`src/rtl/valid_done_arbiter.sv`:
```
// rtl/valid_done_arbiter.sv - round-robin arbiter sharing one valid/done target between N_REQ requesters
// Optional timeout abort is enabled by defining VALID_DONE_ARBITER_TIMEOUT_EN.
module valid_done_arbiter #(
  parameter int N_REQ   = 4,
  parameter int ID_W    = $clog2(N_REQ),
  parameter int TIMEOUT = 16
) (
  input  logic             clk,
  input  logic             rst,
  input  logic [N_REQ-1:0] req,
  output logic [N_REQ-1:0] grant,
  output logic             valid,
  output logic [ID_W-1:0]  sel,
  input  logic             done,
  input  logic             data_ok,
  output logic             resp_valid,
  output logic [ID_W-1:0]  resp_id,
  output logic             resp_ok,
  output logic             resp_timeout
);

  typedef enum logic [1:0] {S_IDLE, S_BUSY, S_RESP} state_t;

  if (N_REQ < 2 || N_REQ > 16) begin : g_bad_n_req
    $error("valid_done_arbiter: N_REQ out of range");
  end
  if (TIMEOUT < 2 || TIMEOUT > 255) begin : g_bad_timeout
    $error("valid_done_arbiter: TIMEOUT out of range");
  end

  state_t             state_q;
  logic [ID_W-1:0]    last_q;
  logic               ok_acc_q;
  logic [N_REQ-1:0]   grant_q;
  logic               valid_q;
  logic [ID_W-1:0]    sel_q;
  logic               resp_valid_q;
  logic [ID_W-1:0]    resp_id_q;
  logic               resp_ok_q;

  logic [ID_W-1:0]    next_sel_d;
  logic               req_any_d;
  logic [ID_W-1:0]    cand;

  // Scan from the farthest offset down so the nearest requester after last_q wins.
  always_comb begin
    next_sel_d = '0;
    req_any_d  = 1'b0;
    cand       = '0;
    for (int off = N_REQ; off >= 1; off--) begin
      cand = ID_W'((int'(last_q) + off) % N_REQ);
      if (req[cand]) begin
        req_any_d  = 1'b1;
        next_sel_d = cand;
      end
    end
  end

`ifdef VALID_DONE_ARBITER_TIMEOUT_EN
  localparam logic [7:0] TIMEOUT_LAST = 8'(TIMEOUT - 1);
  logic [7:0] cnt_q;
  logic       resp_timeout_q;
`endif

  always_ff @(posedge clk) begin
    if (rst) begin
      state_q      <= S_IDLE;
      last_q       <= ID_W'(N_REQ - 1);
      ok_acc_q     <= 1'b0;
      grant_q      <= '0;
      valid_q      <= 1'b0;
      sel_q        <= '0;
      resp_valid_q <= 1'b0;
      resp_id_q    <= '0;
      resp_ok_q    <= 1'b0;
`ifdef VALID_DONE_ARBITER_TIMEOUT_EN
      cnt_q          <= '0;
      resp_timeout_q <= 1'b0;
`endif
    end else begin
      case (state_q)
        S_IDLE: begin
          if (req_any_d) begin
            state_q  <= S_BUSY;
            valid_q  <= 1'b1;
            sel_q    <= next_sel_d;
            grant_q  <= N_REQ'(1) << next_sel_d;
            last_q   <= next_sel_d;
            ok_acc_q <= 1'b1;
`ifdef VALID_DONE_ARBITER_TIMEOUT_EN
            cnt_q    <= '0;
`endif
          end
        end
        S_BUSY: begin
          ok_acc_q <= ok_acc_q & data_ok;
          if (done) begin
            state_q      <= S_RESP;
            valid_q      <= 1'b0;
            grant_q      <= '0;
            resp_valid_q <= 1'b1;
            resp_id_q    <= sel_q;
            resp_ok_q    <= ok_acc_q & data_ok;
`ifdef VALID_DONE_ARBITER_TIMEOUT_EN
            resp_timeout_q <= 1'b0;
`endif
          end
`ifdef VALID_DONE_ARBITER_TIMEOUT_EN
          else if (cnt_q == TIMEOUT_LAST) begin
            state_q        <= S_RESP;
            valid_q        <= 1'b0;
            grant_q        <= '0;
            resp_valid_q   <= 1'b1;
            resp_id_q      <= sel_q;
            resp_ok_q      <= 1'b0;
            resp_timeout_q <= 1'b1;
          end
          cnt_q <= cnt_q + 8'd1;
`endif
        end
        S_RESP: begin
          state_q      <= S_IDLE;
          resp_valid_q <= 1'b0;
          resp_id_q    <= '0;
          resp_ok_q    <= 1'b0;
`ifdef VALID_DONE_ARBITER_TIMEOUT_EN
          resp_timeout_q <= 1'b0;
`endif
        end
        default: state_q <= S_IDLE;
      endcase
    end
  end

  assign grant      = grant_q;
  assign valid      = valid_q;
  assign sel        = sel_q;
  assign resp_valid = resp_valid_q;
  assign resp_id    = resp_id_q;
  assign resp_ok    = resp_ok_q;
`ifdef VALID_DONE_ARBITER_TIMEOUT_EN
  assign resp_timeout = resp_timeout_q;
`else
  assign resp_timeout = 1'b0;
`endif

endmodule

```
`config.mk`:
```
export PLATFORM = ihp-sg13g2
export DESIGN_NAME = valid_done_arbiter
export DESIGN_NICKNAME = d
export VERILOG_FILES = /design/src/rtl/valid_done_arbiter.sv
export SDC_FILE = /design/constraint.sdc
export NUM_CORES = 1
export LEC_CHECK = 0
export BUFFER_PORTS_ARGS = -buffer_cell sg13g2_buf_4
export CELL_PAD_IN_SITES_DETAIL_PLACEMENT = 0
export CELL_PAD_IN_SITES_GLOBAL_PLACEMENT = 1
export CORE_MARGIN = 20
export CORE_UTILIZATION = 30
export DETAILED_ROUTE_END_ITERATION = 8
export GPL_TIMING_DRIVEN = 0
export PLACE_DENSITY = 0.66
export SYNTH_ARGS = -nofsm -noshare
export SYNTH_HDL_FRONTEND = slang
export SYNTH_SLANG_ARGS = --single-unit
```
`constraint.sdc`:
```
create_clock -name clk -period 1.2 [get_ports clk]
set_clock_uncertainty 0.05 [all_clocks]
set_input_delay 0.12 -clock clk [delete_from_list [all_inputs] [get_ports clk]]
set_output_delay 0.12 -clock clk [all_outputs]
set_load 0.01 [all_outputs]
```
# [After elaboration in Yosys (flattened, before gate mapping)]
# Cells that the tools add are included.
# W data, S select, Z words.
[word_totals] regBits=16 elab_cells=63
[op_classes] n_addsub=4 order_cmp=4 eq_ne=4 n_shift=1 mux=32 n_bitwise=1 n_reduce_logical=8
[op_table] cell="$mux W2" n=7
[op_table] cell="$lt A2 B3 Y1 const B" n=4
[op_table] cell="$mux W1" n=12
[op_table] cell="$bmux W1 S2" n=4
[op_table] cell="$mux W4" n=2
[op_table] cell="$pmux W1 S2" n=4
[op_table] cell="$pmux W2 S2" n=2
[op_table] cell="$pmux W4 S2" n=1
[op_table] cell="$reduce_and A2 Y1" n=4
[op_table] cell="$add A2 B1 Y2 const B" n=2
[op_table] cell="$add A2 B2 Y2 const B" n=2
[op_table] cell="$ne A2 B2 Y1 const B" n=2
[op_table] cell="$reduce_bool A2 Y1" n=2
[op_table] cell="$shl A1 B2 Y4 const A" n=1
[op_table] cell="$reduce_and A3 Y1" n=1
[op_table] cell="$eq A2 B1 Y1 const B" n=1
[op_table] cell="$eq A2 B2 Y1 const B" n=1
[op_table] cell="$logic_not A2 Y1" n=1
[op_table] cell="$and A1 B1 Y1" n=1

# [Longest topological paths before layout]
# Gate-level depths: netlist of the first run.
[depth] ltp_word=10 depth_mapped=5 ltp_nobuf=5

# [Least setup slack after synthesis of the first run]
# OpenSTA, ideal clock, no wires.
[synth_timing] kind="reg2reg" startpoint="reg last_q[1]" endpoint="reg grant_q[0], in the netlist grant[0]" setup_ns=0.121 arrival_ns=0.750 setup_slack_ns=0.279 path_stages_with_launch=6 path_buffers=0 path_cell_list="dfrbpq_1 > mux2_2 > and2_1 > a221oi_1 > nand3_1 > a21oi_2"
[synth_between] elab_chain_cells=10
[synth_rtl] element="start: declaration" line_no="32" source="logic [ID_W-1:0] last_q;"
[synth_rtl] element="start signal: assignment" line_no="68" source="last_q <= ID_W'(N_REQ - 1);"
[synth_rtl] element="start signal: assignment" line_no="88" source="last_q <= next_sel_d;"
[synth_rtl] element="$add A2 B1 Y2" line_no="51" source="cand = ID_W'((int'(last_q) + off) % N_REQ);"
[synth_rtl] element="$bmux W1 S2" line_no="52" source="if (req[cand]) begin"
[synth_rtl] element="$mux W1 (implied by the code)" line_no="52"
[synth_rtl] element="$mux W2 (4 in a row)" line_no="52"
[synth_rtl] element="$shl A1 B2 Y4" line_no="87" source="grant_q <= N_REQ'(1) << next_sel_d;"
[synth_rtl] element="$mux W4" line_no="83" source="if (req_any_d) begin"
[synth_rtl] element="$pmux W4 S2" line_no="81" source="case (state_q)"
[synth_rtl] element="end signal: assignment" line_no="87"
[synth_rtl] element="end: declaration" line_no="34" source="logic [N_REQ-1:0] grant_q;"
# Several ways; a longest one is shown, not always the timed one. The select of a mux whose other input is x is not followed.
# A chain may end at the register's enable or synchronous reset.

# [Worst setup path after layout of the first run]
[layout_timing] startpoint="reg last_q[1]" endpoint="reg grant_q[3], in the netlist grant[3]"
# The elaborated chain is that of the path after synthesis.

==> flow_metrics.env, run 1 <==
export IMPL_ir_drop_uv=2490
export IMPL_numPortBuffers=18
export IMPL_syn_avg_cell_area_sq_um=15.4
export IMPL_core_sq_um=4960
export IMPL_wl_per_cell_microns=21.0
export IMPL_top_layer_used="Metal4"
export IMPL_leakagePower_nw=186
export IMPL_rsz0062_at_grt="no"
export IMPL_clock_sinks=16
export IMPL_syn_inst=104
export IMPL_worstPathArrival_ps=1040
export IMPL_initial_core_util_pct=32.3
export IMPL_dr_wl_metal4_microns=12
export IMPL_drc=0
export IMPL_globalplace_congestion=0.465
export IMPL_grt_total_usage_pct=3.73
export IMPL_syn2layout_area_growth_pct=29.4
export IMPL_power_density_nw_per_um2=610
export IMPL_num_vias=786
export IMPL_cts_clk_slew_worst_paths_ps=40
export IMPL_drive_gt1_share_pct=23.4
export IMPL_crit_fanout=5
export IMPL_wl_metal2_mm=1.62
export IMPL_layout_nets=155
export IMPL_cts_root_buf="buf_4"
export IMPL_synth_cell_types=26
export IMPL_dr_pass1_iters=3
export IMPL_hp_class="in -> reg"
export IMPL_cts_htree_levels=2
export IMPL_synth_seq_cells=16
export IMPL_grt_pass1_wl_mm=5.05
export IMPL_antennaDiodeCount=0
export IMPL_holdWs_ps=26.4
export IMPL_critPathKind="reg -> reg"
export IMPL_cts_made_buffers=5
export IMPL_routed_wl_mm=3.04
export IMPL_postCtsSetupBuffers=0
export IMPL_antenna_found_initial=0
export IMPL_die_height_microns=113
export IMPL_n_tap_cell=0
export IMPL_rows=18
export IMPL_slew_viol_final=0
export IMPL_die_w_microns=113
export IMPL_relSlewSlack_pct=92.0
export IMPL_viasPerCell=5.42
export IMPL_max_freq_ghz=0.966
export IMPL_insertion_delay_ps=180
export IMPL_synth_area_sq_um=1600
export IMPL_die_area_sq_um=12800
export IMPL_period_share_pct=86.2
export IMPL_ys_seq_area_share_pct=48.9
export IMPL_clock_path_buffers=2
export IMPL_end_kind="register"
export IMPL_cap_violations=0
export IMPL_hold_violations=0
export IMPL_grt_overflow=0
export IMPL_drt_iter0_drc=19
export IMPL_worstMarginPinSlew_ps=202
export IMPL_cp_start_kind="register"
export IMPL_ys_warnings_count=1
export IMPL_min_period_ps=1030
export IMPL_required_ps=1210
export IMPL_cts_tree="built"
export IMPL_setup_viol=0
export IMPL_ant_nets=0
export IMPL_dp_hpwl_mm=2.43
export IMPL_grt_pass1_vias=885
export IMPL_grt_start_max_net_pins=9
export IMPL_wl_metal3_mm=1.41
export IMPL_ioPinCount=20
export IMPL_post_layout_nonfiller_instances=145
export IMPL_outcome="finished, final reports clean"
export IMPL_place_inst=140
export IMPL_setup_tns_ps=0
export IMPL_drv_fanout=0
## final timing paths
kind	start	endpoint	slack [ps]	cells past startpoint
worst max register to register	last_q[1]$_SDFFE_PP1P_	grant[3]$_SDFFE_PP0P_	170	5
worst max-delay path	last_q[1]$_SDFFE_PP1P_	grant[3]$_SDFFE_PP0P_	170	5
worst min-delay path	rst	grant[0]$_SDFFE_PP0P_	30	2
worst min register to register	grant[3]$_SDFFE_PP0P_	grant[3]$_SDFFE_PP0P_	250	2
## worst max-delay path: stages (launching register included)
cell and delay, ps:
dfrbpq_1 220, nand2b_1 110, a21oi_1 70, o21ai_1 190, nand4_1 170, a21oi_1 100
## cell usage after synthesis (all sizes together)
library cell | count | area share [%]
a21oi | 18 | 11
dfrbpq | 16 | 49
nor2 | 10 | 4.5
nand2 | 9 | 4.1
nand2b | 8 | 4.5
nor2b | 7 | 4.4
o21ai | 7 | 4.0
buf | 4 | 2.0
inv | 4 | 1.4
nand3 | 4 | 2.3
nand4 | 3 | 2.0
a21o | 2 | 1.6
and2 | 2 | 1.1
nor3 | 2 | 1.6
or3 | 2 | 1.7
a221oi | 1 | 0.90
a22oi | 1 | 0.68
mux2 | 1 | 1.2
nor4 | 1 | 1.4
tiehi | 1 | 0.45
tielo | 1 | 0.45
## registers in the layout, summed over array words and instances (netlist names)
| signal | count |
|---|---|
| resp_valid | 1 |
| last_q | 2 |
| grant | 4 |
| resp_id | 2 |
| sel | 2 |
| resp_ok | 1 |
| state_q | 2 |
| valid | 1 |
| ok_acc_q | 1 |
## per-stage QoR
step	instance area (sq um)	utilization, %	power, mW	setup slack, ps
5_1_grt	2080	41.8	1.33	50.9
6_report	2080	41.8	1.27	165
4_1_cts	2070	41.7	1.28	70.2
3_5_place_dp	2000	40.2	0.999	97.3
3_3_place_gp	1970	39.8	0.995	186
2_1_floorplan	1710	-	0.914	279
## timing repair
action                     CTS  global route
gates resized for setup      0             1
setup endpoints to repair    0             2
hold buffers                 0             0
## logic make-up after synthesis
logic type,after synthesis,share of synthesized area (%)
buffers and inverters,8,3.39
multiplexers,1,1.24
flip-flops,16,48.9
AO/OA/AOI/OAI,29,18.0
other,2,0.905
AND/OR/NAND/NOR,48,27.6
## final cells by class
type / count / area, sq um
fillers: 330 / 2890
flip-flops and latches: 16 / 784
multi-input cells: 78 / 758
repair buffers: 21 / 283
tie cells: 17 / 123
clock buffers: 5 / 72.6
plain buffers: 4 / 32.7
inverters: 4 / 21.8
## metal layers
metal | up-vias | track usage (%)
Metal5 | - | 0
Metal4 | 0 | 0
Metal3 | 4 | 6.27
Metal2 | 346 | 8.98
Metal1 | 436 | -
## power breakdown
group	total (mW)	internal [mW]	switching, mW
Clock	0.274	0.152	0.122
Combinational	0.199	0.0967	0.102
Sequential	0.793	0.772	0.0209
## cells in the final DEF (no fill, tap or decap), drive strengths merged
cell,instances
o21ai,7
buf,30
nor4,1
or3,2
tiehi,16
nor3,2
a221oi,1
nand2b,8
nor2b,7
a22oi,1
a21oi,18
inv,4
nand4,3
mux2,1
a21o,2
dfrbpq,16
nor2,10
and2,2
tielo,1
nand3,4
nand2,9
(Power assumes the default switching activity.)
==> run 2, diff against run 1 <==
--- a/config.mk
+++ b/config.mk
@@ -10,6 +10,7 @@
 export CELL_PAD_IN_SITES_GLOBAL_PLACEMENT = 1
 export CORE_MARGIN = 20
 export CORE_UTILIZATION = 30
+export CTS_BUF_LIST = sg13g2_buf_16
 export DETAILED_ROUTE_END_ITERATION = 8
 export GPL_TIMING_DRIVEN = 0
 export PLACE_DENSITY = 0.66
==> constraint.sdc (replaced) <==
create_clock -name clk -period 1.15 [get_ports clk]
set_clock_uncertainty 0.05 [all_clocks]
set_input_delay 0.115 -clock clk [delete_from_list [all_inputs] [get_ports clk]]
set_output_delay 0.115 -clock clk [all_outputs]
set_load 0.02 [all_outputs]
==> flow_metrics.env, run 2 (same netlist as run 1, synthesis figures left out) <==
export IMPL_ioPinCount=20
export IMPL_cp_start_kind="register"
export IMPL_clock_path_buffers=2
export IMPL_die_area_sq_um=12800
export IMPL_routed_wl_mm=3.00
export IMPL_worstMarginPinSlew_ps=197
export IMPL_setup_tns_ps=0
export IMPL_die_w_microns=113
export IMPL_slew_viol_final=0
export IMPL_numPortBuffers=18
export IMPL_final_common_cell="buf_4"
export IMPL_p_comb_share_pct=11.6
export IMPL_relSlewSlack_pct=92.1
export IMPL_grt_total_usage_pct=3.69
export IMPL_viasPerCell=5.43
export IMPL_layout_nets=155
export IMPL_postCtsSetupBuffers=0
export IMPL_ir_drop_uv=4930
export IMPL_period_share_pct=88.5
export IMPL_crit_fanout=8
export IMPL_crit_slowest_cell="dfrbpq_1"
export IMPL_cts_tree="built"
export IMPL_insertion_delay_ps=130
export IMPL_outcome="finished, final reports clean"
export IMPL_rows=18
export IMPL_cap_violations=0
export IMPL_cpPeakStageDelay_ps=220
export IMPL_dr_wl_metal4_microns=18
export IMPL_leakagePower_nw=183
export IMPL_num_vias=788
export IMPL_clock_sinks=16
export IMPL_wl_metal2_mm=1.64
export IMPL_drv_fanout=0
export IMPL_core_sq_um=4960
export IMPL_grt_overflow=0
export IMPL_cts_made_buffers=5
export IMPL_wl_per_cell_microns=20.7
export IMPL_grt_pass1_wl_mm=5.03
export IMPL_syn2layout_area_growth_pct=39.0
export IMPL_hp_class="in -> reg"
export IMPL_die_height_microns=113
export IMPL_dp_hpwl_mm=2.43
export IMPL_p_clk_share_pct=44.0
export IMPL_rsz0062_at_grt="no"
export IMPL_ant_nets=0
export IMPL_n_tap_cell=0
export IMPL_drive_gt1_share_pct=23.4
export IMPL_final_cell_mix="buf_4, a21oi_1, dfrbpq_1, tiehi, nor2_1"
export IMPL_required_ps=1110
export IMPL_initial_core_util_pct=32.3
export IMPL_min_period_ps=1020
export IMPL_hold_violations=0
export IMPL_path_cells="buf_2 > buf_1 > nor2b_1 > a21oi_1 > nor2_1"
export IMPL_end_kind="register"
export IMPL_p_seq_share_pct=44.4
export IMPL_cts_root_buf="buf_16"
export IMPL_largest_reg_flops=4
export IMPL_antenna_found_initial=0
export IMPL_power_density_nw_per_um2=839
export IMPL_setup_viol=0
export IMPL_drc=0
export IMPL_wl_metal3_mm=1.35
export IMPL_critPathKind="reg -> reg"
export IMPL_drt_iter0_drc=25
export IMPL_switching_power_mw=0.330
export IMPL_netSwitchingFraction_pct=17.6
export IMPL_holdWs_ps=78.5
export IMPL_max_freq_ghz=0.983
export IMPL_internal_power_mw=1.54
export IMPL_antennaDiodeCount=0
export IMPL_grt_pass1_vias=878
export IMPL_cts_htree_levels=2
export IMPL_grt_start_max_net_pins=9
export IMPL_worstPathArrival_ps=970
export IMPL_cts_clk_slew_worst_paths_ps=20
export IMPL_dr_pass1_iters=3
export IMPL_globalplace_congestion=0.465
-- run 2: changes by cell type in the layout (fill, tap and decap cells not counted) --
cell,change
buf_4,-5
buf_16,+5
-- run 2: area by class of cell --
class / instances / area, sq um
Fill cell: 315 / 2730
Sequential cell: 16 / 784
Multi-Input combinational cell: 78 / 758
Timing Repair Buffer: 21 / 283
Clock buffer: 5 / 227
Tie cell: 17 / 123
Buffer: 4 / 32.7
Inverter: 4 / 21.8
-- run 2: metrics by stage --
stage	total power, mW	util (%)	std cells	cell area (sq um)	setup slack, ps
floorplan	0.965	-	119	1710	229
global placement	1.05	39.8	137	1970	136
detailed placement	1.05	40.2	140	2000	47.3
CTS	1.89	44.8	145	2220	35.0
global route	1.95	44.9	145	2230	8.33
finish	1.87	44.9	145	2230	132
-- run 2: worst max-delay path: cells and delay by family (launching register included) --
kind,cells,cell delay (ps)
compound gates,1,90
flops,1,220
simple gates,2,270
buf+inv,2,270
-- run 2: layer usage --
layer | vias up | global-route usage [%] | part of all wire (%)
Metal1 | 438 | - | -
Metal5 | - | 0 | 0
Metal2 | 344 | 9.36 | 54
Metal4 | 0 | 0 | 0.60
Metal3 | 6 | 5.84 | 45
-- run 2: timing repair --
item / CTS / global route
endpoints found under the setup margin: 0 / 4
hold buffers: 0 / 0
gates resized for setup: 0 / 1
-- run 2: power groups by stage --
stage,registers [mW],logic (mW),clock network [mW]
2_1_floorplan,0.846,0.118,0
3_3_place_gp,0.836,0.213,0
3_5_place_dp,0.836,0.218,0
4_1_cts,0.831,0.219,0.838
5_1_grt,0.835,0.244,0.867
6_report,0.831,0.218,0.822
-- run 2: path summary, 6_finish.rpt --
check                            end  slack (ps)                    start  cells after the start
max          resp_id[0]$_SDFFE_PP0P_         130  state_q[0]$_SDFFE_PP0P_                      5
min            grant[0]$_SDFFE_PP0P_          80                      rst                      2
max reg2reg  resp_id[0]$_SDFFE_PP0P_         130  state_q[0]$_SDFFE_PP0P_                      5
min reg2reg    grant[3]$_SDFFE_PP0P_         240    grant[3]$_SDFFE_PP0P_                      2
==> run 3, diff against run 2 <==
--- a/config.mk
+++ b/config.mk
@@ -6,14 +6,12 @@
 export NUM_CORES = 1
 export LEC_CHECK = 0
 export BUFFER_PORTS_ARGS = -buffer_cell sg13g2_buf_4
-export CELL_PAD_IN_SITES_DETAIL_PLACEMENT = 0
-export CELL_PAD_IN_SITES_GLOBAL_PLACEMENT = 1
 export CORE_MARGIN = 20
 export CORE_UTILIZATION = 30
 export CTS_BUF_LIST = sg13g2_buf_16
 export DETAILED_ROUTE_END_ITERATION = 8
 export GPL_TIMING_DRIVEN = 0
-export PLACE_DENSITY = 0.66
+export PLACE_DENSITY = 0.55
 export SYNTH_ARGS = -nofsm -noshare
 export SYNTH_HDL_FRONTEND = slang
 export SYNTH_SLANG_ARGS = --single-unit
==> flow_metrics.env, run 3 (same netlist as run 1, synthesis figures left out) <==
export IMPL_internal_power_mw=1.54
export IMPL_rr_worst_depth=5
export IMPL_setup_viol=0
export IMPL_clock_path_buffers=2
export IMPL_r2r_setup_slack_ps=140
export IMPL_die_w_microns=113
export IMPL_ioPinCount=20
export IMPL_cts_root_buf="buf_16"
export IMPL_worstPathArrival_ps=970
export IMPL_cp_top_family="simple AND/OR/NAND/NOR gates"
export IMPL_cts_clk_slew_worst_paths_ps=20
export IMPL_setup_tns_ps=0
export IMPL_required_ps=1110
export IMPL_postCtsResizedCells=0
export IMPL_rows=18
export IMPL_largest_reg_flops=4
export IMPL_ir_drop_uv=1920
export IMPL_cts_htree_levels=2
export IMPL_dr_pass1_iters=4
export IMPL_antenna_found_initial=0
export IMPL_viasPerCell=5.30
export IMPL_rsz0062_at_grt="no"
export IMPL_core_sq_um=4960
export IMPL_outcome="finished, final reports clean"
export IMPL_seq_area_sq_um=784
export IMPL_cts_hold_buf=0
export IMPL_cpPeakStageDelay_ps=230
export IMPL_pre_cts_ws_ps=45.8
export IMPL_switching_power_mw=0.338
export IMPL_max_freq_ghz=0.985
export IMPL_rr_startpoint="state_q[1]$_SDFFE_PP0P_"
export IMPL_n_fill_cell=328
export IMPL_antennaDiodeCount=0
export IMPL_hp_class="in -> reg"
export IMPL_timing_final_ws_setup_ps=135
export IMPL_dp_hpwl_mm=2.44
export IMPL_globalplace_congestion=0.472
export IMPL_netSwitchingFraction_pct=18.0
export IMPL_drv_fanout=0
export IMPL_leakagePower_nw=181
export IMPL_insertion_delay_ps=130
export IMPL_numPortBuffers=18
export IMPL_grt_start_max_net_pins=9
export IMPL_drive_gt1_share_pct=23.4
export IMPL_period_share_pct=88.2
export IMPL_hold_depth=2
export IMPL_crit_fanout=8
export IMPL_path_cells="buf_2 > buf_1 > or3_1 > nor2_1 > o21ai_1"
export IMPL_grt_overflow=0
export IMPL_crit_slowest_cell="or3_1"
export IMPL_drc=0
export IMPL_hold_violations=0
export IMPL_relSlewSlack_pct=92.0
export IMPL_ant_nets=0
export IMPL_grt_total_usage_pct=3.76
export IMPL_cp_start_kind="register"
export IMPL_p_clk_share_pct=44.2
export IMPL_power_density_nw_per_um2=843
export IMPL_drt_iter0_drc=51
export IMPL_min_to="grant[0]$_SDFFE_PP0P_"
export IMPL_end_kind="register"
export IMPL_worstMarginPinSlew_ps=199
export IMPL_layout_nets=155
export IMPL_critPathBufInv=2
export IMPL_cts_made_buffers=5
export IMPL_critPathKind="reg -> reg"
export IMPL_postCtsSetupBuffers=0
export IMPL_p_comb_share_pct=11.5
export IMPL_clock_sinks=16
export IMPL_grt_pass1_wl_mm=5.05
export IMPL_initial_core_util_pct=32.3
export IMPL_syn2layout_area_growth_pct=39.0
export IMPL_final_cell_mix="buf_4, a21oi_1, dfrbpq_1, tiehi, nor2_1"
export IMPL_num_vias=769
export IMPL_grt_pass1_vias=845
export IMPL_n_tap_cell=0
export IMPL_cap_violations=0
export IMPL_routed_wl_mm=2.99
export IMPL_wl_per_cell_microns=20.6
export IMPL_hp_start="rst"
export IMPL_die_area_sq_um=12800
export IMPL_slew_viol_final=0
export IMPL_die_height_microns=113
export IMPL_rr_endpoint="last_q[0]$_SDFFE_PP1P_"
export IMPL_min_period_ps=1010
export IMPL_multiInputGateArea_sq_um=758
export IMPL_p_seq_share_pct=44.2
export IMPL_final_common_cell="buf_4"
export IMPL_cts_tree="built"
-- run 3: worst max-delay path by stage --
stage | slack (ps) | to | from | cells after the start
floorplan | 230 | grant[0]$_SDFFE_PP0P_ | last_q[1]$_SDFFE_PP1P_ | 5
global placement | 160 | grant[2]$_SDFFE_PP0P_ | last_q[1]$_SDFFE_PP1P_ | 5
detailed placement | 50 | sel[1]$_SDFFE_PP0P_ | state_q[0]$_SDFFE_PP0P_ | 5
CTS | 30 | sel[1]$_SDFFE_PP0P_ | state_q[0]$_SDFFE_PP0P_ | 5
global route | 40 | resp_id[0]$_SDFFE_PP0P_ | state_q[0]$_SDFFE_PP0P_ | 5
finish | 140 | last_q[0]$_SDFFE_PP1P_ | state_q[1]$_SDFFE_PP0P_ | 5
-- run 3: worst reg2reg max path, stage delays in order (launching register included) --
cell      delay (ps)
dfrbpq_1         180
buf_2             80
buf_1            150
or3_1            230
nor2_1           120
o21ai_1           90
-- run 3: power by group through the flow --
| stage | Combinational [mW] | Clock, mW | Sequential, mW |
|---|---|---|---|
| detailed placement | 0.216 | 0 | 0.837 |
| floorplan | 0.118 | 0 | 0.846 |
| finish | 0.217 | 0.831 | 0.831 |
| global placement | 0.211 | 0 | 0.836 |
| global route | 0.242 | 0.871 | 0.837 |
| CTS | 0.218 | 0.845 | 0.832 |
-- run 3: routing by layer --
layer / vias up / GRT usage [%] / wire length (microns)
Metal5: - / 0 / 0
Metal4: 0 / 0 / 22
Metal3: 4 / 5.81 / 1330
Metal2: 330 / 9.74 / 1650
Metal1: 435 / - / -
-- run 3: stage by stage --
step                      util, %  instance area (sq um)  total power [mW]  hold WS (ps)  instances
after floorplan                 -                   1710             0.965           115        119
after global routing         44.9                   2230              1.95          77.1        145
after global placement       39.8                   1970              1.05           213        137
final                        44.9                   2230              1.88          77.2        145
after detailed placement     40.2                   2000              1.05           215        140
after CTS                    44.8                   2220              1.89          68.5        145
-- run 3: layout make-up --
class	count	share of cell area (%)
tie cells	17	5.53
multi-input cells	78	34.0
clock buffers	5	10.2
repair buffers	21	12.7
flip-flops and latches	16	35.2
plain buffers	4	1.46
inverters	4	0.976
